`src/rtl/instruction_fetch_if.sv`:
```
// ============================================================================
// Module      : instruction_fetch_if
// Description : Memory, redirect/halt and decode-handshake bundle for the fetch stage.
// Revision    : 1.0 - initial release
// ============================================================================
`default_nettype none

interface instruction_fetch_if #(
  parameter int I_ADDR_W = 12,
  parameter int INST_W   = 16
) ();
  logic [I_ADDR_W-1:0] imem_addr;
  logic [INST_W-1:0]   imem_instruction;
  logic                redirect_valid;
  logic [I_ADDR_W-1:0] redirect_target;
  logic                halt_req;
  logic                out_valid;
  logic                out_ready;
  logic [INST_W-1:0]   out_instruction;
  logic [I_ADDR_W-1:0] out_pc;
  logic                halted;

  // master is the fetch stage; slave is memory + decode + control
  modport master (
    output imem_addr, out_valid, out_instruction, out_pc, halted,
    input  imem_instruction, redirect_valid, redirect_target, halt_req, out_ready
  );

  modport slave (
    input  imem_addr, out_valid, out_instruction, out_pc, halted,
    output imem_instruction, redirect_valid, redirect_target, halt_req, out_ready
  );
endinterface

`default_nettype wire

```
`src/rtl/instruction_fetch.sv`:
```
// ============================================================================
// Module      : instruction_fetch
// Description : PC + IF/ID register with valid/ready output, redirect and halt.
//               Optional perf counters under INSTRUCTION_FETCH_PERF_EN.
// Revision    : 1.0 - initial release
// ============================================================================
`default_nettype none

module instruction_fetch #(
  parameter int                I_ADDR_W = 12,
  parameter int                INST_W   = 16,
  parameter logic [I_ADDR_W-1:0] RESET_PC = '0,
  parameter int                PC_STEP  = 2
) (
  input  wire logic               clk,
  input  wire logic               rst_n,
`ifdef INSTRUCTION_FETCH_PERF_EN
  output      logic [15:0]        perf_fetch_count,
  output      logic [15:0]        perf_stall_count,
`endif
  instruction_fetch_if.master     bus
);

  typedef enum logic [1:0] {
    IDLE   = 2'd0,
    FETCH  = 2'd1,
    HALTED = 2'd2
  } state_t;

  localparam logic [I_ADDR_W-1:0] ALIGN_MASK = ~{{(I_ADDR_W-1){1'b0}}, 1'b1};
  localparam logic [I_ADDR_W-1:0] STEP       = I_ADDR_W'(PC_STEP);

  state_t              state_q, state_d;
  logic [I_ADDR_W-1:0] pc_q, pc_d;
  logic                out_valid_q, out_valid_d;
  logic [INST_W-1:0]   out_instr_q, out_instr_d;
  logic [I_ADDR_W-1:0] out_pc_q, out_pc_d;
  logic                load_en;
  logic                redirect_take;

  assign redirect_take = bus.redirect_valid && (state_q != IDLE);
  assign load_en = (state_q == FETCH) && (!out_valid_q || bus.out_ready)
                   && !bus.redirect_valid && !bus.halt_req;

  always_comb begin
    state_d     = state_q;
    pc_d        = pc_q;
    out_valid_d = out_valid_q;
    out_instr_d = out_instr_q;
    out_pc_d    = out_pc_q;

    case (state_q)
      IDLE:    state_d = FETCH;
      FETCH:   if (bus.halt_req) state_d = HALTED;
      HALTED:  state_d = HALTED;
      default: state_d = IDLE;
    endcase

    // Redirect flushes the IF/ID register and wins over both load and halt
    if (redirect_take) begin
      pc_d        = bus.redirect_target & ALIGN_MASK;
      out_valid_d = 1'b0;
      state_d     = bus.halt_req ? HALTED : FETCH;
    end else if (load_en) begin
      out_instr_d = bus.imem_instruction;
      out_pc_d    = pc_q;
      out_valid_d = 1'b1;
      pc_d        = pc_q + STEP;
    end else if (out_valid_q && bus.out_ready) begin
      out_valid_d = 1'b0;
    end
  end

  always_ff @(posedge clk) begin
    if (!rst_n) begin
      state_q     <= IDLE;
      pc_q        <= RESET_PC;
      out_valid_q <= 1'b0;
      out_instr_q <= '0;
      out_pc_q    <= '0;
    end else begin
      state_q     <= state_d;
      pc_q        <= pc_d;
      out_valid_q <= out_valid_d;
      out_instr_q <= out_instr_d;
      out_pc_q    <= out_pc_d;
    end
  end

  assign bus.imem_addr       = pc_q;
  assign bus.out_valid       = out_valid_q;
  assign bus.out_instruction = out_instr_q;
  assign bus.out_pc          = out_pc_q;
  assign bus.halted          = (state_q == HALTED);

`ifdef INSTRUCTION_FETCH_PERF_EN
  logic [15:0] fetch_cnt_q, fetch_cnt_d;
  logic [15:0] stall_cnt_q, stall_cnt_d;

  always_comb begin
    fetch_cnt_d = fetch_cnt_q;
    stall_cnt_d = stall_cnt_q;
    if (load_en && (fetch_cnt_q != 16'hFFFF))
      fetch_cnt_d = fetch_cnt_q + 16'd1;
    if (out_valid_q && !bus.out_ready && (stall_cnt_q != 16'hFFFF))
      stall_cnt_d = stall_cnt_q + 16'd1;
  end

  always_ff @(posedge clk) begin
    if (!rst_n) begin
      fetch_cnt_q <= '0;
      stall_cnt_q <= '0;
    end else begin
      fetch_cnt_q <= fetch_cnt_d;
      stall_cnt_q <= stall_cnt_d;
    end
  end

  assign perf_fetch_count = fetch_cnt_q;
  assign perf_stall_count = stall_cnt_q;
`endif

endmodule

`default_nettype wire

```
`src/flat_wrapper.sv`:
```
// flat-port wrapper written by rule: the top's interface ports become plain ports
module instruction_fetch_flat 
#(
  parameter int                I_ADDR_W = 12,
  parameter int                INST_W   = 16,
  parameter logic [I_ADDR_W-1:0] RESET_PC = '0,
  parameter int                PC_STEP  = 2
)
  (clk, rst_n, bus_imem_addr, bus_out_valid, bus_out_instruction, bus_out_pc, bus_halted, bus_imem_instruction, bus_redirect_valid, bus_redirect_target, bus_halt_req, bus_out_ready);
  instruction_fetch_if #(.I_ADDR_W(I_ADDR_W), .INST_W(INST_W)) bus_i ();
  input  wire logic clk;
  input  wire logic rst_n;
  output wire logic [$bits(bus_i.imem_addr)-1:0] bus_imem_addr;
  output wire logic [$bits(bus_i.out_valid)-1:0] bus_out_valid;
  output wire logic [$bits(bus_i.out_instruction)-1:0] bus_out_instruction;
  output wire logic [$bits(bus_i.out_pc)-1:0] bus_out_pc;
  output wire logic [$bits(bus_i.halted)-1:0] bus_halted;
  input wire logic [$bits(bus_i.imem_instruction)-1:0] bus_imem_instruction;
  input wire logic [$bits(bus_i.redirect_valid)-1:0] bus_redirect_valid;
  input wire logic [$bits(bus_i.redirect_target)-1:0] bus_redirect_target;
  input wire logic [$bits(bus_i.halt_req)-1:0] bus_halt_req;
  input wire logic [$bits(bus_i.out_ready)-1:0] bus_out_ready;
  assign bus_imem_addr = bus_i.imem_addr;
  assign bus_out_valid = bus_i.out_valid;
  assign bus_out_instruction = bus_i.out_instruction;
  assign bus_out_pc = bus_i.out_pc;
  assign bus_halted = bus_i.halted;
  assign bus_i.imem_instruction = bus_imem_instruction;
  assign bus_i.redirect_valid = bus_redirect_valid;
  assign bus_i.redirect_target = bus_redirect_target;
  assign bus_i.halt_req = bus_halt_req;
  assign bus_i.out_ready = bus_out_ready;
  instruction_fetch #(.I_ADDR_W(I_ADDR_W), .INST_W(INST_W), .RESET_PC(RESET_PC), .PC_STEP(PC_STEP)) u_core (.clk(clk), .rst_n(rst_n), .bus(bus_i));
endmodule
```
`config.mk`:
```
export PLATFORM = asap7
export DESIGN_NAME = instruction_fetch_flat
export DESIGN_NICKNAME = d
export VERILOG_FILES = /design/src/rtl/instruction_fetch_if.sv /design/src/rtl/instruction_fetch.sv /design/src/flat_wrapper.sv
export SDC_FILE = /design/constraint.sdc
export NUM_CORES = 1
export LEC_CHECK = 0
export BUFFER_PORTS_ARGS = -buffer_cell BUFx2_ASAP7_75t_R
export CAP_MARGIN = 15
export CORE_UTILIZATION = 45
export CORNER = TC
export CTS_CLUSTER_DIAMETER = 5
export CTS_CLUSTER_SIZE = 20
export DETAILED_ROUTE_END_ITERATION = 8
export GPL_TIMING_DRIVEN = 0
export PLACE_DENSITY = 0.79
export SYNTH_ARGS = -nofsm -noshare
export SYNTH_HDL_FRONTEND = slang
export SYNTH_SLANG_ARGS = --single-unit
```
`constraint.sdc`:
```
# times in ps, capacitances in fF
create_clock -name clk -period 669 [get_ports clk]
set_clock_uncertainty 5 [all_clocks]
set_input_delay 100.35 -clock clk [delete_from_list [all_inputs] [get_ports clk]]
set_output_delay 100.35 -clock clk [all_outputs]
set_load 2 [all_outputs]
```
Yosys cells after proc, flatten, opt, wreduce, memory -nomap -nowiden
Index checks and enable logic that the tools add are counted.
{ "totals": {"reg_bits": 43, "input_bits": 33, "output_inout_bits": 42} }
{ "op_classes": {"add_sub_neg": 1, "eq_ne": 3, "muxes": 8, "bitwise": 2, "reduce_logical": 15} }
{ "op_table": {"columns": ["operator", "n"], "rows": [
  ["$mux W12", 2],
  ["$add A12 B2 Y12 const B", 1],
  ["$mux W2", 3],
  ["$pmux W2 S3", 1],
  ["$reduce_bool A2 Y1", 3],
  ["$logic_and A1 B1 Y1", 5],
  ["$logic_not A1 Y1", 3],
  ["$ne A3 B2 Y1 const B", 1],
  ["$eq A2 B1 Y1 const B", 1],
  ["$eq A2 B2 Y1 const B", 1],
  ["$logic_not A2 Y1", 1],
  ["$mux W1", 2],
  ["$not A1 Y1", 2],
  ["$reduce_and A2 Y1", 1],
  ["$reduce_or A2 Y1", 1],
  ["$logic_or A1 B1 Y1", 1]
]} }

Longest topological paths before layout
Gate-level depths: netlist (run 1).
{ "logic_depth": {"ltp_word": 7, "ltp_mapped": 7} }

Worst setup path before layout (run 1)
No wires, ideal clock.
{ "synth_path": {"path_kind": "in2reg", "from": "in bus_redirect_valid", "to": "reg u_core.pc_q[3] (netlist: u_core.bus.imem_addr[3])", "setup_time_ps": 5.7, "arrival_time_ps": 309.9, "slack_ps": 348.4, "path_stages": 6, "n_path_buf": 2, "path_cell_list": "BUFx2 > OR5x1 > BUFx2 > NAND2x1 > AOI21x1 > OA21x2"} }
{ "synth_via": {"elab_chain_cells": 4, "elab_cells_between_ends": 6, "classes_between": "1 x mux; 5 x reduce/logical"} }
{ "synth_lines": {"columns": ["item", "line_no", "text"], "rows": [
  ["start, declared", "flat_wrapper.sv:19", "input wire logic [$bits(bus_i.redirect_valid)-1:0] bus_redirect_valid;"],
  ["$logic_not A1 Y1", "instruction_fetch.sv:43", "&& !bus.redirect_valid && !bus.halt_req;"],
  ["$logic_and A1 B1 Y1 (2 in series)", "instruction_fetch.sv:43", null],
  ["$reduce_bool A2 Y1 (no line)", null, null],
  ["end signal, assigned", "instruction_fetch.sv:83", "pc_q <= pc_d;"],
  ["end, declared", "instruction_fetch.sv:34", "logic [I_ADDR_W-1:0] pc_q, pc_d;"]
]} }
Parallel ways exist; a longest one is shown, timed or not.
A chain may end at the register's enable or synchronous reset.

Worst setup path after layout (run 1)
{ "layout_path": {"from": "reg u_core.pc_q[1] (netlist: u_core.bus.imem_addr[1])", "to": "reg u_core.pc_q[11] (netlist: u_core.bus.imem_addr[11])"} }
{ "layout_via": {"elab_chain_cells": 3} }
{ "layout_lines": {"columns": ["item", "line_no", "text"], "rows": [
  ["$add A12 B2 Y12", "instruction_fetch.sv:68", "pc_d = pc_q + STEP;"],
  ["$mux W12", "instruction_fetch.sv:64", "end else if (load_en) begin"],
  ["$mux W12", "instruction_fetch.sv:60", "if (redirect_take) begin"]
]} }
No other way between the ends. The select of a mux whose other input is x is not followed.

==> flow_metrics.py, run 1 <==
metrics = {
    "min_path": {
        "hold_path_class": "in2reg",
    },
    "sta": {
        "period_needed_ps": 317,
        "fmax_ghz": 3.15,
        "rsz0062_at_grt": "no",
        "fin_ws_ps": 352,
        "tightest_slew_ps": 77.7,
        "setup_viol": 0,
        "final_min_period_over_clock_period_pct": 47.4,
        "finalHoldViolations": 0,
        "maxSlewHeadroom_pct": 75.7,
        "final.setup.tns_ps": 0,
        "drv_slew": 0,
    },
    "clock_network": {
        "cts_setup_buffers": 0,
        "clock-sinks": 41,
        "cts_buffers": 5,
        "clock_path_buffers": 2,
        "clk_latency_ps": 54,
        "cts_max_level": 2,
        "cts_root_buffer": "BUFx2",
        "clkTransAtPathRegs_ps": 39,
        "cts_hold_buf": 0,
        "cts_tree": "done",
        "cts_resized": 0,
    },
    "synthesis": {
        "synth.distinct_cells": 23,
        "synth_flop_cell": "DFFHQNx1",
        "synth_area_um2": 28.1,
        "post-synth-top-count-cell": "INVx1",
        "synth.area.top_cells": "DFFHQNx1 42%, OA211x2 11%, INVx1 7.5%",
        "synth-seq-area-share_pct": 42.5,
        "yosys.area.top_type_share_pct": 42.5,
        "yosys_register_bits": 41,
        "synth.avg_cell_area_um2": 0.121,
        "syn_inst": 232,
        "ys_warn_count": 1,
        "synth.largest_area_cell": "DFFHQNx1",
        "async_flop_share_pct": 0,
        "synth_top_cells_by_count": "48 x INVx1, 41 x DFFHQNx1, 27 x OA211x2, 18 x OR2x2, 17 x NAND2x1",
    },
    "worst_setup_path": {
        "crit_path_max_fanout": 7,
        "crit_required_ps": 708,
        "arrival_ps": 356,
        "cp-end-kind": "register",
        "critical_path.slowest_cell": "DFFHQNx1",
        "crit_path_frequent_cell": "OR5x1",
        "max_stage_delay_ps": 80,
        "critPathKind": "reg2reg",
        "start_kind": "register",
        "crit_chain": "OR4x2 > OR5x1 > OR5x1 > OAI21x1 > OA21x2",
    },
    "cells_and_area": {
        "fill_cells": 366,
        "multiInputGateArea_um2": 12.9,
        "nets": 343,
        "antennaDiodeCount": 0,
        "drive_gt1_share_pct": 51.8,
        "layout.cells.non_filler": 367,
        "fin_util_pct": 60.0,
        "area_delta_synth_final_pct": 26.3,
        "register_area_um2": 12.0,
    },
    "grt": {
        "grt_pass1_wl_um": 969,
        "grt_pass1_vias": 2173,
        "overflow": 0,
        "grtUsageTotal_pct": 7.61,
        "grt_max_degree": 13,
    },
    "routing": {
        "antenna_left": 0,
        "via_per_inst": 6.11,
        "first_pass_iters": 4,
        "routed_wl_um": 587,
        "drt_iter0_markers": 42,
        "vias": 2241,
        "drc": 0,
        "wire_per_inst_um": 1.60,
    },
    "place": {
        "gp_congestion": 0.508,
        "io_buffers": 70,
        "dp_cells": 359,
        "dp_hpwl_um": 453,
        "dpl_worst_slack_ps": 320,
    },
    "power_and_ir_drop": {
        "ir_drop_mv": 1.09,
        "p_total_mw": 0.147,
        "power.leakage_nw": 34.1,
        "p_per_area_nw_per_um2": 4130,
    },
    "die": {
        "core_area_um2": 59.2,
        "die_h_um": 9.91,
        "initial_core_util_pct": 47.5,
        "rows": 28,
        "ios": 75,
        "die_w_um": 9.91,
        "dieArea_um2": 98.1,
    },
    "outcome": {
        "status": "completed",
    },
    "flow_run": {
        "drv_cap": 0,
    },
}
-- registers in the layout (all words and copies together) (netlist names) --
| signal | count |
|---|---|
| u_core.bus.imem_addr | 11 |
| u_core.bus.out_valid | 1 |
| u_core.state_q | 2 |
| u_core.bus.out_pc | 11 |
| u_core.bus.out_instruction | 16 |
-- power breakdown --
part           switching (mW)  leakage, nW  internal, mW  total, mW
combinational          0.0149         24.4        0.0148     0.0297
clock                  0.0238        0.622        0.0124     0.0363
sequential            0.00295         9.11        0.0779     0.0809
total                  0.0417         34.1         0.105      0.147
-- critical path, delay by kind of cell, from the launching register on --
family	cells	cell delay (ps)
AO/OA/AOI/OAI	2	32
flip-flops	1	80
AND/OR/NAND/NOR	3	188
-- logic make-up after synthesis --
group           synth area share (%)
simple gates                    21.2
compound gates                  23.4
buf+inv                         11.7
other cells                    0.155
xor+xnor                        1.14
flops                           42.5
-- through the flow --
stage	hold slack (ps)	area, µm²
floorplan	66.9	28.2
global placement	69.2	34.9
detailed placement	69.6	34.9
CTS	65.8	35.5
global route	64.9	35.5
finish	67.5	35.5
-- metal layers --
layer  GRT usage (%)  wire length, µm  vias to the layer above
M3              13.8              251                      149
M4              2.85               58                       45
M7                 0                0                        -
M1                 -                -                      917
M5              4.31               48                        0
M2              16.6              228                     1130
M6                 0                0                        0
-- placed cells by master, fill, tap and decap left out, types with 5 or more instances in the layout --
cell type,synthesis,final
BUFx2,15,91
INVx1,48,48
DFFHQNx1,41,41
OA211x2,27,27
OR2x2,18,18
NAND2x1,17,17
OA21x2,13,13
AND3x1,7,7
AO32x1,6,6
AOI21x1,6,6
AND2x2,5,5
-- cell type report --
cell class                 instances  area share [%]
multi-input combinational        126            36.2
sequential                        41            33.6
timing repair buffer              70            14.4
inverter                          48            5.91
tap                               56            4.59
buffer                            16            3.32
clock buffer                       7            1.56
tie                                2           0.246
clock inverter                     1           0.205
-- path summary, 6_finish.rpt --
path,startpoint,to,slack [ps],depth (start not counted)
max,u_core.bus.imem_addr[1]$_SDFFE_PN0P_,u_core.bus.imem_addr[11]$_SDFFE_PN0P_,352,5
min,bus_redirect_target[7],u_core.bus.imem_addr[7]$_SDFFE_PN0P_,68,3
max reg2reg,u_core.bus.imem_addr[1]$_SDFFE_PN0P_,u_core.bus.imem_addr[11]$_SDFFE_PN0P_,352,5
min reg2reg,u_core.state_q[0]$_SDFFE_PN0P_,u_core.state_q[1]$_SDFFE_PN0P_,68,1
(Power assumes the default switching activity.)
==> run 2, diff against run 1 <==
- ABC_AREA: default -> 1
- PLACE_DENSITY: 0.79 -> 0.78
- clock period: 669 -> 295 ps (I/O delays scaled with it)
==> run 2 against run 1 <==
Net effect:
- area after synthesis up 6.2%
- critical path depth rose by 2
- routed wire length down 0.17%
- combinational power rose to 3.9 times the previous value
- first-iteration DRC count fell by 90%
- synthesized cell count up 1.7%
- total power grew to 2.9 times the previous value
- final area grew 7.1%
- non-clock buffer count is 1 higher
- critical path type unchanged
- largest cell class unchanged
- highest routed layer unchanged
==> flow_metrics.py, run 2 <==
metrics = {
    "routing": {
        "antenna_left": 0,
        "route.m3.wl_um": 246,
        "routed_wl_um": 586,
        "wl_m4_um": 54,
        "vias": 2161,
        "drt_iter0_markers": 4,
        "via_per_inst": 5.72,
        "wirelength_m2_um": 238,
        "wire_per_inst_um": 1.55,
        "drc": 0,
        "first_pass_iters": 3,
    },
    "sta": {
        "fmax_ghz": 4.14,
        "tightest_slew_ps": 115,
        "fin_ws_ps": 53.6,
        "final.setup.tns_ps": 0,
        "setup_viol": 0,
        "maxSlewHeadroom_pct": 64.0,
        "period_needed_ps": 241,
        "finalHoldViolations": 0,
        "rsz0062_at_grt": "no",
        "final_min_period_over_clock_period_pct": 81.8,
        "drv_slew": 0,
    },
    "clock_network": {
        "clk_latency_ps": 56,
        "clock_path_buffers": 2,
        "cts_tree": "done",
        "cts_buffers": 5,
        "cts_max_level": 2,
        "cts_setup_buffers": 0,
        "cts_root_buffer": "BUFx2",
        "clkTransAtPathRegs_ps": 38,
        "clock-sinks": 41,
    },
    "synthesis": {
        "synth-seq-area-share_pct": 40.0,
        "yosys.area.top_type_share_pct": 40.0,
        "synth.area.top_cells": "DFFHQNx1 40%, OA21x2 19%, AOI21x1 6.6%",
        "synth.distinct_cells": 26,
        "async_flop_share_pct": 0,
        "synth.avg_cell_area_um2": 0.127,
        "synth_top_cells_by_count": "57 x OA21x2, 42 x INVx1, 41 x DFFHQNx1, 17 x AOI21x1, 12 x NAND2x1",
        "synth_area_um2": 29.9,
        "syn_inst": 236,
        "yosys_register_bits": 41,
        "synthAdderAreaFrac_pct": 0,
        "synth_flop_cell": "DFFHQNx1",
        "synth.largest_area_cell": "DFFHQNx1",
        "synthXorXnorAreaFrac_pct": 2.15,
        "post-synth-top-count-cell": "OA21x2",
        "synth_compound_area_share_pct": 30.6,
        "synth-simple-area-share_pct": 16.4,
        "synth_comb_area_leader": "compound AO/OA/AOI/OAI gates",
        "ys_warn_count": 1,
    },
    "cells_and_area": {
        "area_delta_synth_final_pct": 27.4,
        "multiInputGateArea_um2": 14.7,
        "register_area_um2": 12.0,
        "antennaDiodeCount": 0,
        "fin_util_pct": 60.0,
        "drive_gt1_share_pct": 55.3,
        "nets": 352,
        "largest_reg_flops": 16,
        "final_cell_mix": "87 x BUFx2, 57 x OA21x2, 42 x INVx1",
        "final_common_cell": "BUFx2",
        "fill_cells": 367,
    },
    "die": {
        "rows": 29,
        "die_w_um": 10.1,
        "ios": 75,
        "die_h_um": 10.1,
        "initial_core_util_pct": 47.1,
        "dieArea_um2": 103,
        "core_area_um2": 63.4,
    },
    "flow_run": {
        "drv_cap": 0,
    },
    "worst_setup_path": {
        "crit_path_max_fanout": 8,
        "start_kind": "register",
        "critPathKind": "reg2reg",
        "arrival_ps": 280,
        "cp-end-kind": "register",
        "crit_required_ps": 333,
    },
    "grt": {
        "grt_max_degree": 14,
        "overflow": 0,
        "grtUsageTotal_pct": 7.33,
        "grt_pass1_wl_um": 945,
        "grt_pass1_vias": 2149,
    },
    "place": {
        "gp_congestion": 0.529,
        "dp_hpwl_um": 458,
        "dpl_worst_slack_ps": 56.6,
        "io_buffers": 71,
    },
    "power_and_ir_drop": {
        "ir_drop_mv": 3.03,
        "power.leakage_nw": 35.8,
        "p_per_area_nw_per_um2": 11200,
    },
    "min_path": {
        "hold_path_class": "in2reg",
    },
    "outcome": {
        "status": "completed",
    },
}
==> run 2: power breakdown <==
group / switching (mW) / internal, mW
Clock: 0.0570 / 0.0584
Combinational: 0.0622 / 0.0551
Sequential: 0.00944 / 0.186
Total: 0.129 / 0.300
==> run 2: cells by family after synthesis <==
group,Yosys count
other cells,1
simple gates,45
flops,41
xor+xnor,4
buf+inv,59
compound gates,86
==> run 2: worst max-delay path, cell delays in order (launching register included) <==
cell and delay (ps):
DFFHQNx1 71, INVx1 21, OA21x2 31, INVx3 16, NAND2x2 22, INVx4 18, NAND2x1 15, AND3x2 30
==> run 2: final cells by class <==
type | instances | area share [%]
sequential | 41 | 31.4
multi-input combinational | 135 | 38.6
clock buffer | 7 | 2.41
clock inverter | 1 | 0.191
tie | 2 | 0.230
inverter | 47 | 5.74
timing repair buffer | 75 | 14.4
tap | 58 | 4.44
buffer | 12 | 2.64
==> run 2: routing by layer <==
layer	share of wire, %	vias to the layer above	track usage, %
M7	0	-	0
M6	0	0	0
M5	7.8	0	3.55
M4	9.2	50	4.10
M3	42	106	12.3
M2	41	1096	16.4
M1	-	909	-
==> run 2: through the flow <==
stage / instances / cell area (µm²) / hold WS, ps / total power, mW
after CTS: 378 / 38.1 / 10.2 / 0.431
final: 378 / 38.1 / 12.0 / 0.428
after detailed placement: 366 / 36.8 / 62.3 / 0.320
after global placement: 366 / 36.8 / 62.1 / 0.319
after global routing: 378 / 38.1 / 7.95 / 0.441
after floorplan: 237 / 29.9 / 46.2 / 0.290
==> run 2: path summary, 6_finish.rpt <==
check,start,to,slack [ps],cells past startpoint
worst max-delay path,u_core.state_q[0]$_SDFFE_PN0P_,u_core.bus.imem_addr[1]$_SDFFE_PN0P_,54,7
worst min-delay path,bus_out_ready,u_core.bus.out_valid$_SDFFE_PP0P_,12,4
worst max register to register,u_core.state_q[0]$_SDFFE_PN0P_,u_core.bus.imem_addr[1]$_SDFFE_PN0P_,54,7
worst min register to register,u_core.bus.out_instruction[12]$_SDFFE_PN0P_,u_core.bus.out_instruction[12]$_SDFFE_PN0P_,60,2
==> run 2: timing repair <==
action / CTS / global route
endpoints found under the hold margin: 4 / 0
gates resized for setup: 0 / 0
hold buffers: 4 / 0
==> run 3, diff against run 2 <==
- ABC_AREA: 1 -> 0
- PLACE_DENSITY: 0.78 -> 0.79
- clock period: 295 -> 230 ps (I/O delays scaled with it)
==> run 3 against run 2 <==
Net effect:
- the flow now finishes with violations (negative setup slack)
- routed wire length increased by 19%
- via count increased by 16%
- sequential share of layout area decreased by 1.2 points
- critical path depth unchanged
- non-clock buffer count increased by 28
- clock power decreased by 8%
- count of clock-buffer cells in the layout unchanged
- worst hold slack got worse by 6.1 ps
- combinational power decreased by 7%
- final cell count increased by 5.0%
- critical path type unchanged
==> flow_metrics.py, run 3 (synthesis results as in run 1) <==
metrics = {
    "cells_and_area": {
        "antennaDiodeCount": 0,
        "largest_reg_flops": 16,
        "fill_cells": 334,
        "final_common_cell": "BUFx2",
        "nets": 373,
        "layout.cells.non_filler": 397,
        "area_delta_synth_final_pct": 41.2,
        "stdcell_area_um2": 39.7,
        "final_cell_mix": "83 x BUFx2, 46 x INVx1, 39 x DFFHQNx1",
        "drive_gt1_share_pct": 58.1,
    },
    "routing": {
        "vias": 2497,
        "via_per_inst": 6.29,
        "routed_wl_um": 695,
        "antenna_left": 0,
        "wire_per_inst_um": 1.75,
        "drc": 0,
        "drt_iter0_markers": 76,
        "first_pass_iters": 3,
    },
    "sta": {
        "fin_ws_ps": -46.3,
        "drv_slew": 0,
        "tightest_slew_ps": 56.7,
        "setup_viol": 38,
        "final.setup.tns_ps": -644,
        "period_needed_ps": 276,
        "final_min_period_over_clock_period_pct": 120,
        "fmax_ghz": 3.62,
        "finalHoldViolations": 0,
        "maxSlewHeadroom_pct": 82.3,
        "rsz0062_at_grt": "yes",
    },
    "min_path": {
        "min_path_cells": 3,
        "hold_path_class": "in2reg",
        "hold_start": "bus_halt_req",
    },
    "worst_setup_path": {
        "arrival_ps": 315,
        "r2r-end": "u_core.bus.imem_addr[8]$_SDFFE_PN0P_",
        "crit_required_ps": 269,
        "crit_chain": "OR4x2 > BUFx3 > BUFx6f > OR4x1 > INVx1 > AO32x1 > OA21x2",
        "crit_path_max_fanout": 6,
        "reg2reg_slack_ps": -46,
        "regToRegStartpoint": "u_core.bus.imem_addr[4]$_SDFFE_PN0P_",
        "rr_worst_depth": 7,
        "critPathKind": "reg2reg",
        "startpoint": "u_core.bus.imem_addr[4]$_SDFFE_PN0P_",
        "cp-end-kind": "register",
        "max_stage_delay_ps": 64,
        "start_kind": "register",
        "crit_end": "u_core.bus.imem_addr[8]$_SDFFE_PN0P_",
        "critical_path.slowest_cell": "DFFHQNx1",
    },
    "die": {
        "rows": 28,
        "initial_core_util_pct": 47.5,
        "die_w_um": 9.91,
        "core_area_um2": 59.2,
        "die_h_um": 9.91,
        "dieArea_um2": 98.1,
        "ios": 75,
    },
    "place": {
        "io_buffers": 70,
        "dp_hpwl_um": 451,
        "dpl_cell_area_um2": 35.0,
        "dp_cells": 359,
        "gp_congestion": 0.502,
    },
    "clock_network": {
        "clock-sinks": 41,
        "cts_buffers": 5,
        "clock_path_buffers": 2,
        "clkTransAtPathRegs_ps": 40,
        "clk_latency_ps": 55,
        "cts_tree": "done",
        "cts_max_level": 2,
        "cts_root_buffer": "BUFx2",
    },
    "power_and_ir_drop": {
        "power.leakage_nw": 43.7,
        "ir_drop_mv": 2.67,
        "p_per_area_nw_per_um2": 11300,
    },
    "grt": {
        "overflow": 0,
        "grt_max_degree": 13,
        "grt_pass1_wl_um": 1000,
        "grtUsageTotal_pct": 7.97,
        "grt_pass1_vias": 2210,
    },
    "outcome": {
        "status": "complete, but fails checks",
        "violations": "negative setup slack",
    },
    "flow_run": {
        "drv_cap": 0,
    },
}
==> run 3: area by class of cell <==
type,count,area [µm²],share of cell area (%)
Tie cell,2,0.0875,0.220
Tap cell,56,1.63,4.11
Buffer,16,1.92,4.84
Multi-Input combinational cell,127,13.1,33.0
Inverter,48,2.13,5.36
Clock buffer,7,0.554,1.39
Timing Repair Buffer,99,8.24,20.7
Clock inverter,1,0.0729,0.183
Sequential cell,41,12.0,30.2
==> run 3: critical path, delay by kind of cell, from the launching register on <==
kind            cells  cell delay (ps)
buf+inv             3               52
compound gates      2               48
simple gates        2               95
flops               1               64
==> run 3: routing by layer <==
layer  vias up  share of wire, %  wire length, µm  global-route usage [%]
M7           -                 0                0                       0
M6           0                 0                0                       0
M5           0               5.8               40                    3.66
M4          43                10               70                    3.02
M3         171                46              318                    14.7
M2        1302                38              266                    17.8
M1         981                 -                -                       -
==> run 3: worst min path at each step <==
stage / endpoint / slack [ps]
floorplan: u_core.state_q[0]$_SDFFE_PN0P_ / 43
global placement: u_core.bus.imem_addr[7]$_SDFFE_PN0P_ / 66
detailed placement: u_core.bus.imem_addr[7]$_SDFFE_PN0P_ / 67
CTS: u_core.bus.imem_addr[7]$_SDFFE_PN0P_ / 1
global route: u_core.state_q[0]$_SDFFE_PN0P_ / 2
finish: u_core.state_q[0]$_SDFFE_PN0P_ / 6
==> run 3: power by group <==
part	switching [mW]	internal, mW	total (mW)
sequential	0.00636	0.227	0.233
clock	0.0695	0.0361	0.106
combinational	0.0516	0.0574	0.109
==> run 3: per-stage QoR <==
| step | hold slack (ps) | power, mW | util (%) | worst slack (ps) |
|---|---|---|---|---|
| 2_1_floorplan | 42.7 | 0.303 | - | -57.1 |
| 3_3_place_gp | 66.2 | 0.332 | 59.2 | -69.4 |
| 3_5_place_dp | 66.8 | 0.332 | 59.2 | -70.3 |
| 4_1_cts | 0.952 | 0.438 | 63.4 | -46.3 |
| 5_1_grt | 1.86 | 0.462 | 67.1 | -47.7 |
| 6_report | 5.82 | 0.448 | 67.1 | -46.3 |
==> run 3: what timing repair did <==
| item | 4_1_cts | 5_1_grt |
|---|---|---|
| setup buffers | 12 | 12 |
| gates cloned | 3 | 5 |
| endpoints found under the setup margin | 38 | 42 |
| hold endpoints to repair | 0 | 1 |
| pin swaps | 16 | 10 |
| hold buffers | 0 | 1 |
| resized for setup | 20 | 24 |
